===== src/rtl/simd_add_arbiter_if.sv =====
`default_nettype none
// ============================================================================
// Module      : simd_add_arbiter_if
// Description : Requester-side bundle for the shared SIMD adder arbiter.
//               Carries the per-requester operand handshake (req_*) and the
//               per-requester result handshake (rsp_*). Operand buses hold
//               requester i at slice i; rsp_z is shared and is qualified by
//               the one-hot rsp_valid.
//   master : requester side (drives req_valid/req_a/req_b/rsp_ready)
//   slave  : arbiter side   (drives req_ready/rsp_valid/rsp_z)
// Revision    : 1.0 - initial release
// ============================================================================
interface simd_add_arbiter_if #(
    parameter int NUM_REQ = 4,
    parameter int LANE_W  = 10
);
    logic [NUM_REQ-1:0]          req_valid;
    logic [NUM_REQ-1:0]          req_ready;
    logic [NUM_REQ*4*LANE_W-1:0] req_a;
    logic [NUM_REQ*4*LANE_W-1:0] req_b;
    logic [NUM_REQ-1:0]          rsp_valid;
    logic [NUM_REQ-1:0]          rsp_ready;
    logic [4*LANE_W-1:0]         rsp_z;

    modport master (
        output req_valid, req_a, req_b, rsp_ready,
        input  req_ready, rsp_valid, rsp_z
    );

    modport slave (
        input  req_valid, req_a, req_b, rsp_ready,
        output req_ready, rsp_valid, rsp_z
    );
endinterface
`default_nettype wire


===== src/rtl/simd_add_arbiter.sv =====
`default_nettype none
// ============================================================================
// Module      : simd_add_arbiter
// Description : Round-robin arbiter/sequencer sharing one 4-lane SIMD adder
//               (fixed LATENCY start-to-done, clock-enable stall) among
//               NUM_REQ requesters. A tag pipeline tracks the requester ID of
//               every in-flight operation so each result is steered back to
//               its issuer; an unaccepted result freezes the whole pipeline
//               (adder included) through add_ce.
// Ports       :
//   ap_clk, ap_rst_n  clock / synchronous active-low reset
//   issue_en          1 = grants allowed, 0 = drain only
//   rq (slave)        requester operand + result handshakes
//   add_rst/ce/start  adder control (add_rst = ~ap_rst_n)
//   add_a, add_b      adder operands (zero when nothing is granted)
//   add_done, add_z   adder result
//   busy              any operation in flight
//   err_sync          sticky: add_done disagreed with tag pipeline output
// Revision    : 1.0 - initial release
// ============================================================================
module simd_add_arbiter #(
    parameter int NUM_REQ = 4,
    parameter int LANE_W  = 10,
    parameter int LATENCY = 2
) (
    input  wire                   ap_clk,
    input  wire                   ap_rst_n,
    input  wire                   issue_en,
    simd_add_arbiter_if.slave     rq,
    output logic                  add_rst,
    output logic                  add_ce,
    output logic                  add_start,
    output logic [4*LANE_W-1:0]   add_a,
    output logic [4*LANE_W-1:0]   add_b,
    input  wire                   add_done,
    input  wire  [4*LANE_W-1:0]   add_z,
    output logic                  busy,
    output logic                  err_sync
);
    localparam int c_DW   = 4 * LANE_W;
    localparam int c_ID_W = (NUM_REQ > 1) ? $clog2(NUM_REQ) : 1;

    // Tag pipeline: stage k mirrors adder pipeline position k
    logic [LATENCY-1:0] r_stg_vld;
    logic [c_ID_W-1:0]  r_stg_id [LATENCY];
    logic [c_ID_W-1:0]  r_last_grant;
    logic               r_err_sync;

    logic               w_out_vld;
    logic [c_ID_W-1:0]  w_out_id;
    logic               w_stall;
    logic               w_gnt_found;
    logic [c_ID_W-1:0]  w_gnt_id;
    logic               w_grant;

    assign w_out_vld = r_stg_vld[LATENCY-1];
    assign w_out_id  = r_stg_id[LATENCY-1];

    // Output stage holding a result its owner will not take this cycle
    assign w_stall   = w_out_vld & ~rq.rsp_ready[w_out_id];

    assign add_rst   = ~ap_rst_n;
    // Forced high in reset so the adder's own reset is always clocked in
    assign add_ce    = ~ap_rst_n | ~w_stall;
    assign busy      = ap_rst_n & (|r_stg_vld);
    assign err_sync  = r_err_sync;
    assign rq.rsp_z  = add_z;

    // Round-robin search: first pass looks strictly above last_grant,
    // second pass wraps around to requesters at or below it.
    always_comb begin
        w_gnt_found = 1'b0;
        w_gnt_id    = '0;
        for (int i = 0; i < NUM_REQ; i++) begin
            if (!w_gnt_found && rq.req_valid[i] && (c_ID_W'(i) > r_last_grant)) begin
                w_gnt_found = 1'b1;
                w_gnt_id    = c_ID_W'(i);
            end
        end
        for (int i = 0; i < NUM_REQ; i++) begin
            if (!w_gnt_found && rq.req_valid[i] && (c_ID_W'(i) <= r_last_grant)) begin
                w_gnt_found = 1'b1;
                w_gnt_id    = c_ID_W'(i);
            end
        end
    end

    assign w_grant   = ap_rst_n & add_ce & issue_en & w_gnt_found;
    assign add_start = w_grant;

    // Grant one-hot, operand routing and response steering
    always_comb begin
        rq.req_ready = '0;
        rq.rsp_valid = '0;
        add_a        = '0;
        add_b        = '0;
        for (int i = 0; i < NUM_REQ; i++) begin
            if (w_grant && (w_gnt_id == c_ID_W'(i))) begin
                rq.req_ready[i] = 1'b1;
                add_a           = rq.req_a[i*c_DW +: c_DW];
                add_b           = rq.req_b[i*c_DW +: c_DW];
            end
            if (ap_rst_n && w_out_vld && (w_out_id == c_ID_W'(i))) begin
                rq.rsp_valid[i] = 1'b1;
            end
        end
    end

    // Tag pipeline advances in lock-step with the adder clock enable
    always_ff @(posedge ap_clk) begin
        if (!ap_rst_n) begin
            for (int k = 0; k < LATENCY; k++) begin
                r_stg_vld[k] <= 1'b0;
                r_stg_id[k]  <= '0;
            end
        end else if (add_ce) begin
            r_stg_vld[0] <= w_grant;
            r_stg_id[0]  <= w_gnt_id;
            for (int k = 1; k < LATENCY; k++) begin
                r_stg_vld[k] <= r_stg_vld[k-1];
                r_stg_id[k]  <= r_stg_id[k-1];
            end
        end
    end

    // Arbitration pointer; reset value makes requester 0 win first
    always_ff @(posedge ap_clk) begin
        if (!ap_rst_n) begin
            r_last_grant <= c_ID_W'(NUM_REQ - 1);
        end else if (w_grant) begin
            r_last_grant <= w_gnt_id;
        end
    end

    // Checked every cycle, stalls included: a frozen adder must keep
    // add_done asserted while the output stage holds a valid tag.
    always_ff @(posedge ap_clk) begin
        if (!ap_rst_n) begin
            r_err_sync <= 1'b0;
        end else if (add_done != w_out_vld) begin
            r_err_sync <= 1'b1;
        end
    end
endmodule
`default_nettype wire


===== src/flat_wrapper.sv =====
// flat-port wrapper written by rule: the top's interface ports become plain ports
module simd_add_arbiter_flat 
#(
    parameter int NUM_REQ = 4,
    parameter int LANE_W  = 10,
    parameter int LATENCY = 2
)
  (ap_clk, ap_rst_n, issue_en, add_rst, add_ce, add_start, add_a, add_b, add_done, add_z, busy, err_sync, rq_req_valid, rq_req_a, rq_req_b, rq_rsp_ready, rq_req_ready, rq_rsp_valid, rq_rsp_z);
  simd_add_arbiter_if #(.NUM_REQ(NUM_REQ), .LANE_W(LANE_W)) rq_i ();
  input  wire ap_clk;
  input  wire ap_rst_n;
  input  wire issue_en;
  output logic add_rst;
  output logic add_ce;
  output logic add_start;
  output logic [4*LANE_W-1:0] add_a;
  output logic [4*LANE_W-1:0] add_b;
  input  wire add_done;
  input  wire  [4*LANE_W-1:0] add_z;
  output logic busy;
  output logic err_sync;
  input wire logic [$bits(rq_i.req_valid)-1:0] rq_req_valid;
  input wire logic [$bits(rq_i.req_a)-1:0] rq_req_a;
  input wire logic [$bits(rq_i.req_b)-1:0] rq_req_b;
  input wire logic [$bits(rq_i.rsp_ready)-1:0] rq_rsp_ready;
  output wire logic [$bits(rq_i.req_ready)-1:0] rq_req_ready;
  output wire logic [$bits(rq_i.rsp_valid)-1:0] rq_rsp_valid;
  output wire logic [$bits(rq_i.rsp_z)-1:0] rq_rsp_z;
  assign rq_i.req_valid = rq_req_valid;
  assign rq_i.req_a = rq_req_a;
  assign rq_i.req_b = rq_req_b;
  assign rq_i.rsp_ready = rq_rsp_ready;
  assign rq_req_ready = rq_i.req_ready;
  assign rq_rsp_valid = rq_i.rsp_valid;
  assign rq_rsp_z = rq_i.rsp_z;
  simd_add_arbiter #(.NUM_REQ(NUM_REQ), .LANE_W(LANE_W), .LATENCY(LATENCY)) u_core (.ap_clk(ap_clk), .ap_rst_n(ap_rst_n), .issue_en(issue_en), .rq(rq_i), .add_rst(add_rst), .add_ce(add_ce), .add_start(add_start), .add_a(add_a), .add_b(add_b), .add_done(add_done), .add_z(add_z), .busy(busy), .err_sync(err_sync));
endmodule

===== config.mk =====
export PLATFORM = ihp-sg13g2
export DESIGN_NAME = simd_add_arbiter_flat
export DESIGN_NICKNAME = d
export VERILOG_FILES = /design/src/rtl/simd_add_arbiter_if.sv /design/src/rtl/simd_add_arbiter.sv /design/src/flat_wrapper.sv
export SDC_FILE = /design/constraint.sdc
export NUM_CORES = 1
export LEC_CHECK = 0
export CORE_AREA = 25 25 149 152
export DETAILED_ROUTE_END_ITERATION = 10
export DIE_AREA = 0 0 174 177
export DONT_BUFFER_PORTS = 1
export GPL_ROUTABILITY_DRIVEN = 0
export HOLD_SLACK_MARGIN = 0.06
export PLACE_DENSITY_LB_ADDON = 0.15
export SKIP_LAST_GASP = 1
export SYNTH_ARGS = -nofsm -noshare
export SYNTH_HDL_FRONTEND = slang
export SYNTH_SLANG_ARGS = --single-unit

===== constraint.sdc =====
create_clock -name ap_clk -period 1.3 [get_ports ap_clk]
set_clock_uncertainty 0.15 [all_clocks]
set_input_delay 0.13 -clock ap_clk [delete_from_list [all_inputs] [get_ports ap_clk]]
set_output_delay 0.13 -clock ap_clk [all_outputs]
set_load 0.02 [all_outputs]

==> metrics.txt, run 1 <==
outcome=finished, violations left; failing checks=negative setup slack; final hold vios=0; vias in the first global route=between 4000 and 5000; Antenna Cells=0; num ports=approximately 500; FMAX=0.543 GHz; max-fanout violation count=0; max-cap violation count=0; largest family of logic cells by synthesized area=compound AO/OA/AOI/OAI gates; crit path DAT=about 1.6 ns; Syn Inst Count=a little over 500; Synth top area share=between 10% and 20%; layout net count=slightly above 1000; synthesized flop and latch total=9; Hold Startpoint=rq_rsp_ready[1]; DR iter-0 viols=roughly 180; num rows=33; initial antenna violation count=0; hold slack=about 0.075 ns; antenna-violating nets left=0; max-slew violation count=0; Slew headroom=between 90% and 100%; Final TNS setup=-41.06 ns; class of the worst hold path=in -> reg; Pwr Total=around 1800 µW; syn_area_per_cell=about 11 µm²; H-tree levels=1; Worst setup EP type=output pin; min Tclk post-route=roughly 1.8 ns; R2R Path Start=u_core.r_stg_id[0][3]$_SDFFCE_PN0P_; CTS tree=done; Die ar.=roughly 0.03 mm²; Die Width=between 150 and 200 µm; Layout Cells excl Fill=around 640; Placed Instances=approximately 600; xor/xnor cell area share of the yosys netlist=less than 1%; total global routing overflow=0; Required @ worst endpoint=between 1 and 1.5 ns; largest net degree at the start of global routing=10; DPL Wire Length=approximately 25 mm; router iterations before antenna repair=4; Finished Core Util=between 50% and 60%; Synth Flop Type=dfrbpq_1; YS warnings=1; clock latency on the worst-skew pair=between 0.15 and 0.2 ns; TritonCTS Buffers=3; Area Growth Syn to Fin=44.9%; setup violators final=87; Setup crit start kind=flip-flop; DR vias/cell=between 6 and 7; tap cells=0; commonest non-fill, non-tap cell in the layout=a22oi_1; leading area contributor after synthesis=mux2_1; final wirelength=27.7 mm; WL/cell=~43 µm; initial core utilization=36.5%; period utilization=142%; share of cells above drive strength 1=27.8%; Crit. Startpoint=u_core.r_stg_id[0][3]$_SDFFCE_PN0P_; drt drc=0; Compound-Gate Fraction of Synth Area=31.7%; CP peak stage delay=~0.20 ns; min setup slack post-route=-0.542 ns; sequential share of the synthesized area=around 7.8%; Synth Cell Area=roughly 0.0056 mm²; RSZ-0062 raised after global routing=true; clk slew on worst S/H paths=0.04 ns; worst vdd ir=0.00648 V; post-synthesis mux area share=19.0%; Clock Tree Root=buf_4; Setup CP Type=reg -> out; P per Cell Area=around 220 mW/mm²; crit-path cells=mux2_1 -> or2_2 -> nand3b_1 -> buf_2 -> buf_8 -> inv_8 -> nand3_1 -> buf_4 -> buf_16 -> buf_16 -> o21ai_1 -> buf_4; commonest cells after routing, fill and taps aside=a22oi_1, o21ai_1, inv_1, buf_4, mux2_1; Unique masters post-synth=29; first-pass GRT wire length=around 37 mm; CTS max path bufs=2; CTS Sinks=9; largest fanout on the critical path=6; core region area=around 0.015 mm²; slowest CP cell=dfrbpq_2; simple-gate portion of the synthesized area=between 15 and 20%; port bufs=0; actual slew at the worst max-slew pin=between 0.2 and 0.25 ns; top post-synthesis cells by area=mux2_1, a22oi_1, o21ai_1, nand3_1, dfrbpq_1; routed via count=around 4200; Die H=around 180 µm; P_leak=approximately 0.54 µW; All-Layer GR Usage=11.1%
-- flip-flops by register name, indices dropped and copies added, names as in the netlist --
name,flops
u_core.err_sync,1
u_core.r_last_grant,2
u_core.r_stg_vld,2
u_core.r_stg_id,4
-- synthesized netlist by cell type, types with 2 or more instances --
master / n
dfrbpq_1: 9
a21oi_1: 25
buf_1: 56
nand3_1: 52
nand3b_1: 2
buf_4: 4
nor2_1: 13
buf_2: 21
a21o_1: 2
inv_1: 66
nor3_1: 3
o21ai_1: 72
nand2b_1: 6
buf_8: 8
nor2b_1: 2
a22oi_1: 81
nand2b_2: 19
mux2_1: 59
nand2_1: 5
-- layout make-up --
| cell class | count | area, µm² |
|---|---|---|
| Inverter | 67 | 390 |
| Tie cell | 9 | 65.3 |
| Clock buffer | 3 | 43.5 |
| Timing Repair Buffer | 199 | 3210 |
| Clock inverter | 1 | 5.44 |
| Sequential cell | 9 | 445 |
| Fill cell | 896 | 7240 |
| Multi-Input combinational cell | 349 | 3990 |
-- critical path: cells and delay by family, from the launching register on --
kind            cells  cell delay, ns
flops               1            0.20
compound gates      1            0.11
simple gates        3            0.30
buf+inv             7            0.65
mux                 1            0.13
-- metrics by stage --
step	cell area, µm²	worst slack, ns
5_1_grt	8150	-0.678
3_5_place_dp	7030	-0.503
6_report	8150	-0.542
4_1_cts	7830	-0.532
3_3_place_gp	7030	-0.379
2_1_floorplan	5760	-0.207
-- routing by layer --
metal   part of all wire [%]  GRT usage (%)  up-vias  wire [µm]
Metal5                   1.2          0.541        -        343
Metal4                   2.5          0.247       12        703
Metal3                    49           19.5      136      13600
Metal2                    47           24.6     2017      13000
Metal1                     -              -     2021          -
-- where the power goes --
group          switching, µW  total, µW  internal [µW]
sequential              9.21        400            391
combinational            565       1250            681
clock                   64.0        151           86.9
total                    639       1800           1160
-- repair_timing --
item,CTS,global route
setup buffers,27,10
pin swaps,15,28
endpoints found under the setup margin,90,91
endpoints found under the hold margin,9,0
cloned,0,0
resized for setup,62,32
hold buffers,3,0
-- logic make-up (layout without fill, tap and decap cells) --
| family | Yosys count | in the layout |
|---|---|---|
| compound gates | 180 | 180 |
| other cells | 1 | 9 |
| xor+xnor | 1 | 1 |
| mux | 59 | 59 |
| flops | 9 | 9 |
| simple gates | 109 | 109 |
| buf+inv | 156 | 270 |
-- path summary, 6_finish.rpt --
path,end,cells past startpoint,slack (ns)
worst min register to register,u_core.r_stg_id[0][3]$_SDFFCE_PN0P_,2,0.14
worst max-delay path,add_a[18],12,-0.54
worst min-delay path,u_core.r_stg_id[0][3]$_SDFFCE_PN0P_,4,0.07
worst max register to register,u_core.r_last_grant[1]$_SDFFE_PN1P_,10,-0.07
Note: power is estimated with default switching activity, not from simulation.
==> run 2: changes to the inputs <==
--- a/config.mk
+++ b/config.mk
@@ -5,9 +5,11 @@
 export SDC_FILE = /design/constraint.sdc
 export NUM_CORES = 1
 export LEC_CHECK = 0
-export CORE_AREA = 25 25 149 152
+export CELL_PAD_IN_SITES_DETAIL_PLACEMENT = 0
+export CELL_PAD_IN_SITES_GLOBAL_PLACEMENT = 2
+export CORE_MARGIN = 25
+export CORE_UTILIZATION = 29
 export DETAILED_ROUTE_END_ITERATION = 10
-export DIE_AREA = 0 0 174 177
 export DONT_BUFFER_PORTS = 1
 export GPL_ROUTABILITY_DRIVEN = 0
 export HOLD_SLACK_MARGIN = 0.06
==> constraint.sdc (replaced) <==
create_clock -name ap_clk -period 2.1 [get_ports ap_clk]
set_clock_uncertainty 0.15 [all_clocks]
set_input_delay 0.21 -clock ap_clk [delete_from_list [all_inputs] [get_ports ap_clk]]
set_output_delay 0.21 -clock ap_clk [all_outputs]
set_load 0.02 [all_outputs]
==> run 2 against run 1 <==
Compared with the run above: count of clock-buffer cells in the layout is the same; die area grew 16%; final cell count shrank 13%; sequential share of layout area grew 1.8 points; sequential power shrank 37%; critical path type unchanged; first-iteration DRC count grew 23%; setup slack gained 0.66 ns; hold slack lost 0.0093 ns; the run now ends clean; global-route usage shrank 1.5 points; register-to-register slack gained 0.81 ns.
==> metrics.txt, run 2 (same netlist as run 1, synthesis figures left out) <==
outcome=completed; clock latency on the worst-skew pair=0.12 ns (-0.05 ns); routed via count=3897 (-6.9%); CP top delay family=buffers and inverters; area of the multi-input gates=0.00397 mm² (-0.41%); Die ar.=0.0358 mm² (+16%); WL/cell=50.4 µm (+16%); worst vdd ir=0.00436 V (-33%); DR iter-0 viols=223 (+23%); reg2reg path depth=5 (-5); Slew headroom=80.9% (-10 points); Gate power share=57.8% (-12 points); max-slew violation count=0 (unchanged); Area Growth Syn to Fin=8.29%; commonest non-fill, non-tap cell in the layout=a22oi_1; P per Cell Area=158 mW/mm² (-29%); setup violators final=0 (-100%); CP peak stage delay=0.23 ns (+0.03 ns); largest fanout on the critical path=8 (+2); Setup crit start kind=flip-flop; port bufs=0 (unchanged); Hold Startpoint=ap_rst_n; CTS max path bufs=2 (unchanged); largest reg by FF count=u_core.r_stg_id; biggest registers after layout=u_core.r_stg_id (4), u_core.r_last_grant (2), u_core.r_stg_vld (2); Pwr Total=960 µW (-47%); reg2reg setup slack=0.74 ns (+0.81 ns); CTS tree=done; CP Buf/Inv Count=4 (-3); max-cap violation count=0 (unchanged); initial core utilization=29.8% (-6.8 points); TritonCTS Buffers=3 (unchanged); WHS Endpoint=u_core.r_stg_id[0][2]$_SDFFCE_PN0P_; share of cells above drive strength 1=16.4% (-11 points); total global routing overflow=0 (unchanged); crit path DAT=1.63 ns (+0.07 ns); Reg-to-Reg End=u_core.r_stg_id[0][1]$_SDFFCE_PN0P_; Fillers=1343 (+50%); tap cells=0 (unchanged); slowest CP cell=dfrbpq_1; final hold vios=0 (unchanged); antenna-violating nets left=0 (unchanged); first-pass GRT wire length=36.9 mm (-0.56%); clk slew on worst S/H paths=0.03 ns (about the same); max-fanout violation count=0 (unchanged); crit-path cells=nand2b_2 -> a21o_1 -> nand3_1 -> buf_4 -> buf_2 -> nor3_2 -> buf_4 -> buf_1 -> a22oi_1 -> nand2b_2; min Tclk post-route=between 1.5 and 2 ns; period utilization=between 90% and 100%; Design Area, Final=0.00609 mm² (-25%); num ports=505 (unchanged); power share of the sequential group=26.1% (+3.8 points); DPL Wire Length=25.7 mm (+3.0%); Setup CP Type=reg -> out; Pint=590 µW (-49%); actual slew at the worst max-slew pin=0.480 ns (+0.257 ns); Sw Pwr=369 µW (-42%); Antenna Cells=0 (unchanged); Switching Fraction=38.5% (+2.9 points); max reg flops=4 (unchanged); FMAX=approximately 0.50 GHz; Die Width=189 µm (+8.8%); final wirelength=28.0 mm (+1.4%); DR vias/cell=7.01 (+6.7%); R2R Path Start=u_core.r_stg_id[0][3]$_SDFFCE_PN0P_; share of power burned in the clock network=16.1% (+7.7 points); CTS Sinks=9 (unchanged); Placed Area=0.00580 mm² (-18%); class of the worst hold path=in -> reg; core region area=0.0189 mm² (+23%); All-Layer GR Usage=9.62% (-1.5 points); largest net degree at the start of global routing=11 (+1); Required @ worst endpoint=1.74 ns (+0.72 ns); P_leak=0.818 µW (+53%); drt drc=0 (unchanged); Die H=189 µm (+6.9%); initial antenna violation count=0 (unchanged); H-tree levels=1 (unchanged); Worst setup EP type=output pin; Register Area=443 µm² (-0.41%); Clock Tree Root=buf_8; num rows=36 (+9.1%); vias in the first global route=3933 (-6.9%); RSZ-0062 raised after global routing=true; router iterations before antenna repair=4 (unchanged); layout net count=929 (-8.0%); Worst Hold Depth=2 (-2); commonest cells after routing, fill and taps aside=a22oi_1, o21ai_1, inv_1, mux2_1, buf_1
==> run 2: cell types whose count changed in the layout (fill, tap and decap cells not counted), sizes merged <==
cell,delta
buf,-80
dlygate4sd3,-1
==> run 2: power by group through the flow <==
stage | clock network (µW) | registers (µW) | logic, µW
after global placement | 0 | 252 | 542
after detailed placement | 0 | 252 | 538
after floorplan | 0 | 249 | 442
final | 154 | 251 | 555
after global routing | 163 | 252 | 601
after CTS | 156 | 250 | 543
==> run 2: routing by layer <==
layer	vias to the layer above	share of wire [%]	GRT usage, %	wire length [µm]
Metal4	4	2.7	0.160	769
Metal1	1852	-	-	-
Metal3	147	46	16.0	13000
Metal2	1894	51	23.1	14300
Metal5	-	0.036	0	10
==> run 2: layout make-up <==
| cell class | count | share of cell area, % |
|---|---|---|
| clock inverters | 1 | 0.0894 |
| inverters | 67 | 6.08 |
| flip-flops and latches | 9 | 7.27 |
| repair buffers | 118 | 19.1 |
| clock buffers | 3 | 1.16 |
| multi-input cells | 349 | 65.3 |
| tie cells | 9 | 1.07 |
==> run 2: per-stage QoR <==
step	worst slack, ns	hold slack (ns)	setup TNS, ns	instances	util (%)
floorplan	0.494	0.120	0	523	-
global placement	0.181	0.136	0	536	30.7
detailed placement	0.151	0.143	0	536	30.7
CTS	0.0157	0.0677	0	543	31.3
global route	-0.00580	0.0749	-0.00580	556	32.3
finish	0.114	0.0653	0	556	32.3
==> run 2: worst max-delay path by stage <==
| stage | from | endpoint | slack (ns) | depth (start not counted) |
|---|---|---|---|---|
| after floorplan | u_core.r_stg_id[0][3]$_SDFFCE_PN0P_ | add_b[10] | 0.49 | 11 |
| after global placement | u_core.r_stg_id[0][3]$_SDFFCE_PN0P_ | add_a[12] | 0.18 | 8 |
| after detailed placement | u_core.r_stg_id[0][3]$_SDFFCE_PN0P_ | add_a[12] | 0.15 | 9 |
| after CTS | u_core.r_stg_id[0][3]$_SDFFCE_PN0P_ | add_a[12] | 0.02 | 9 |
| after global routing | u_core.r_last_grant[0]$_SDFFE_PN1P_ | add_b[20] | -0.006 | 10 |
| final | u_core.r_last_grant[0]$_SDFFE_PN1P_ | add_b[20] | 0.11 | 10 |
==> run 2: timing repair <==
action | 4_1_cts | 5_1_grt
hold buffers | 2 | 0
gates cloned | 0 | 0
pin swaps | 1 | 7
setup buffers | 1 | 13
endpoints found under the setup margin | 1 | 77
endpoints found under the hold margin | 4 | 0
resized for setup | 0 | 20
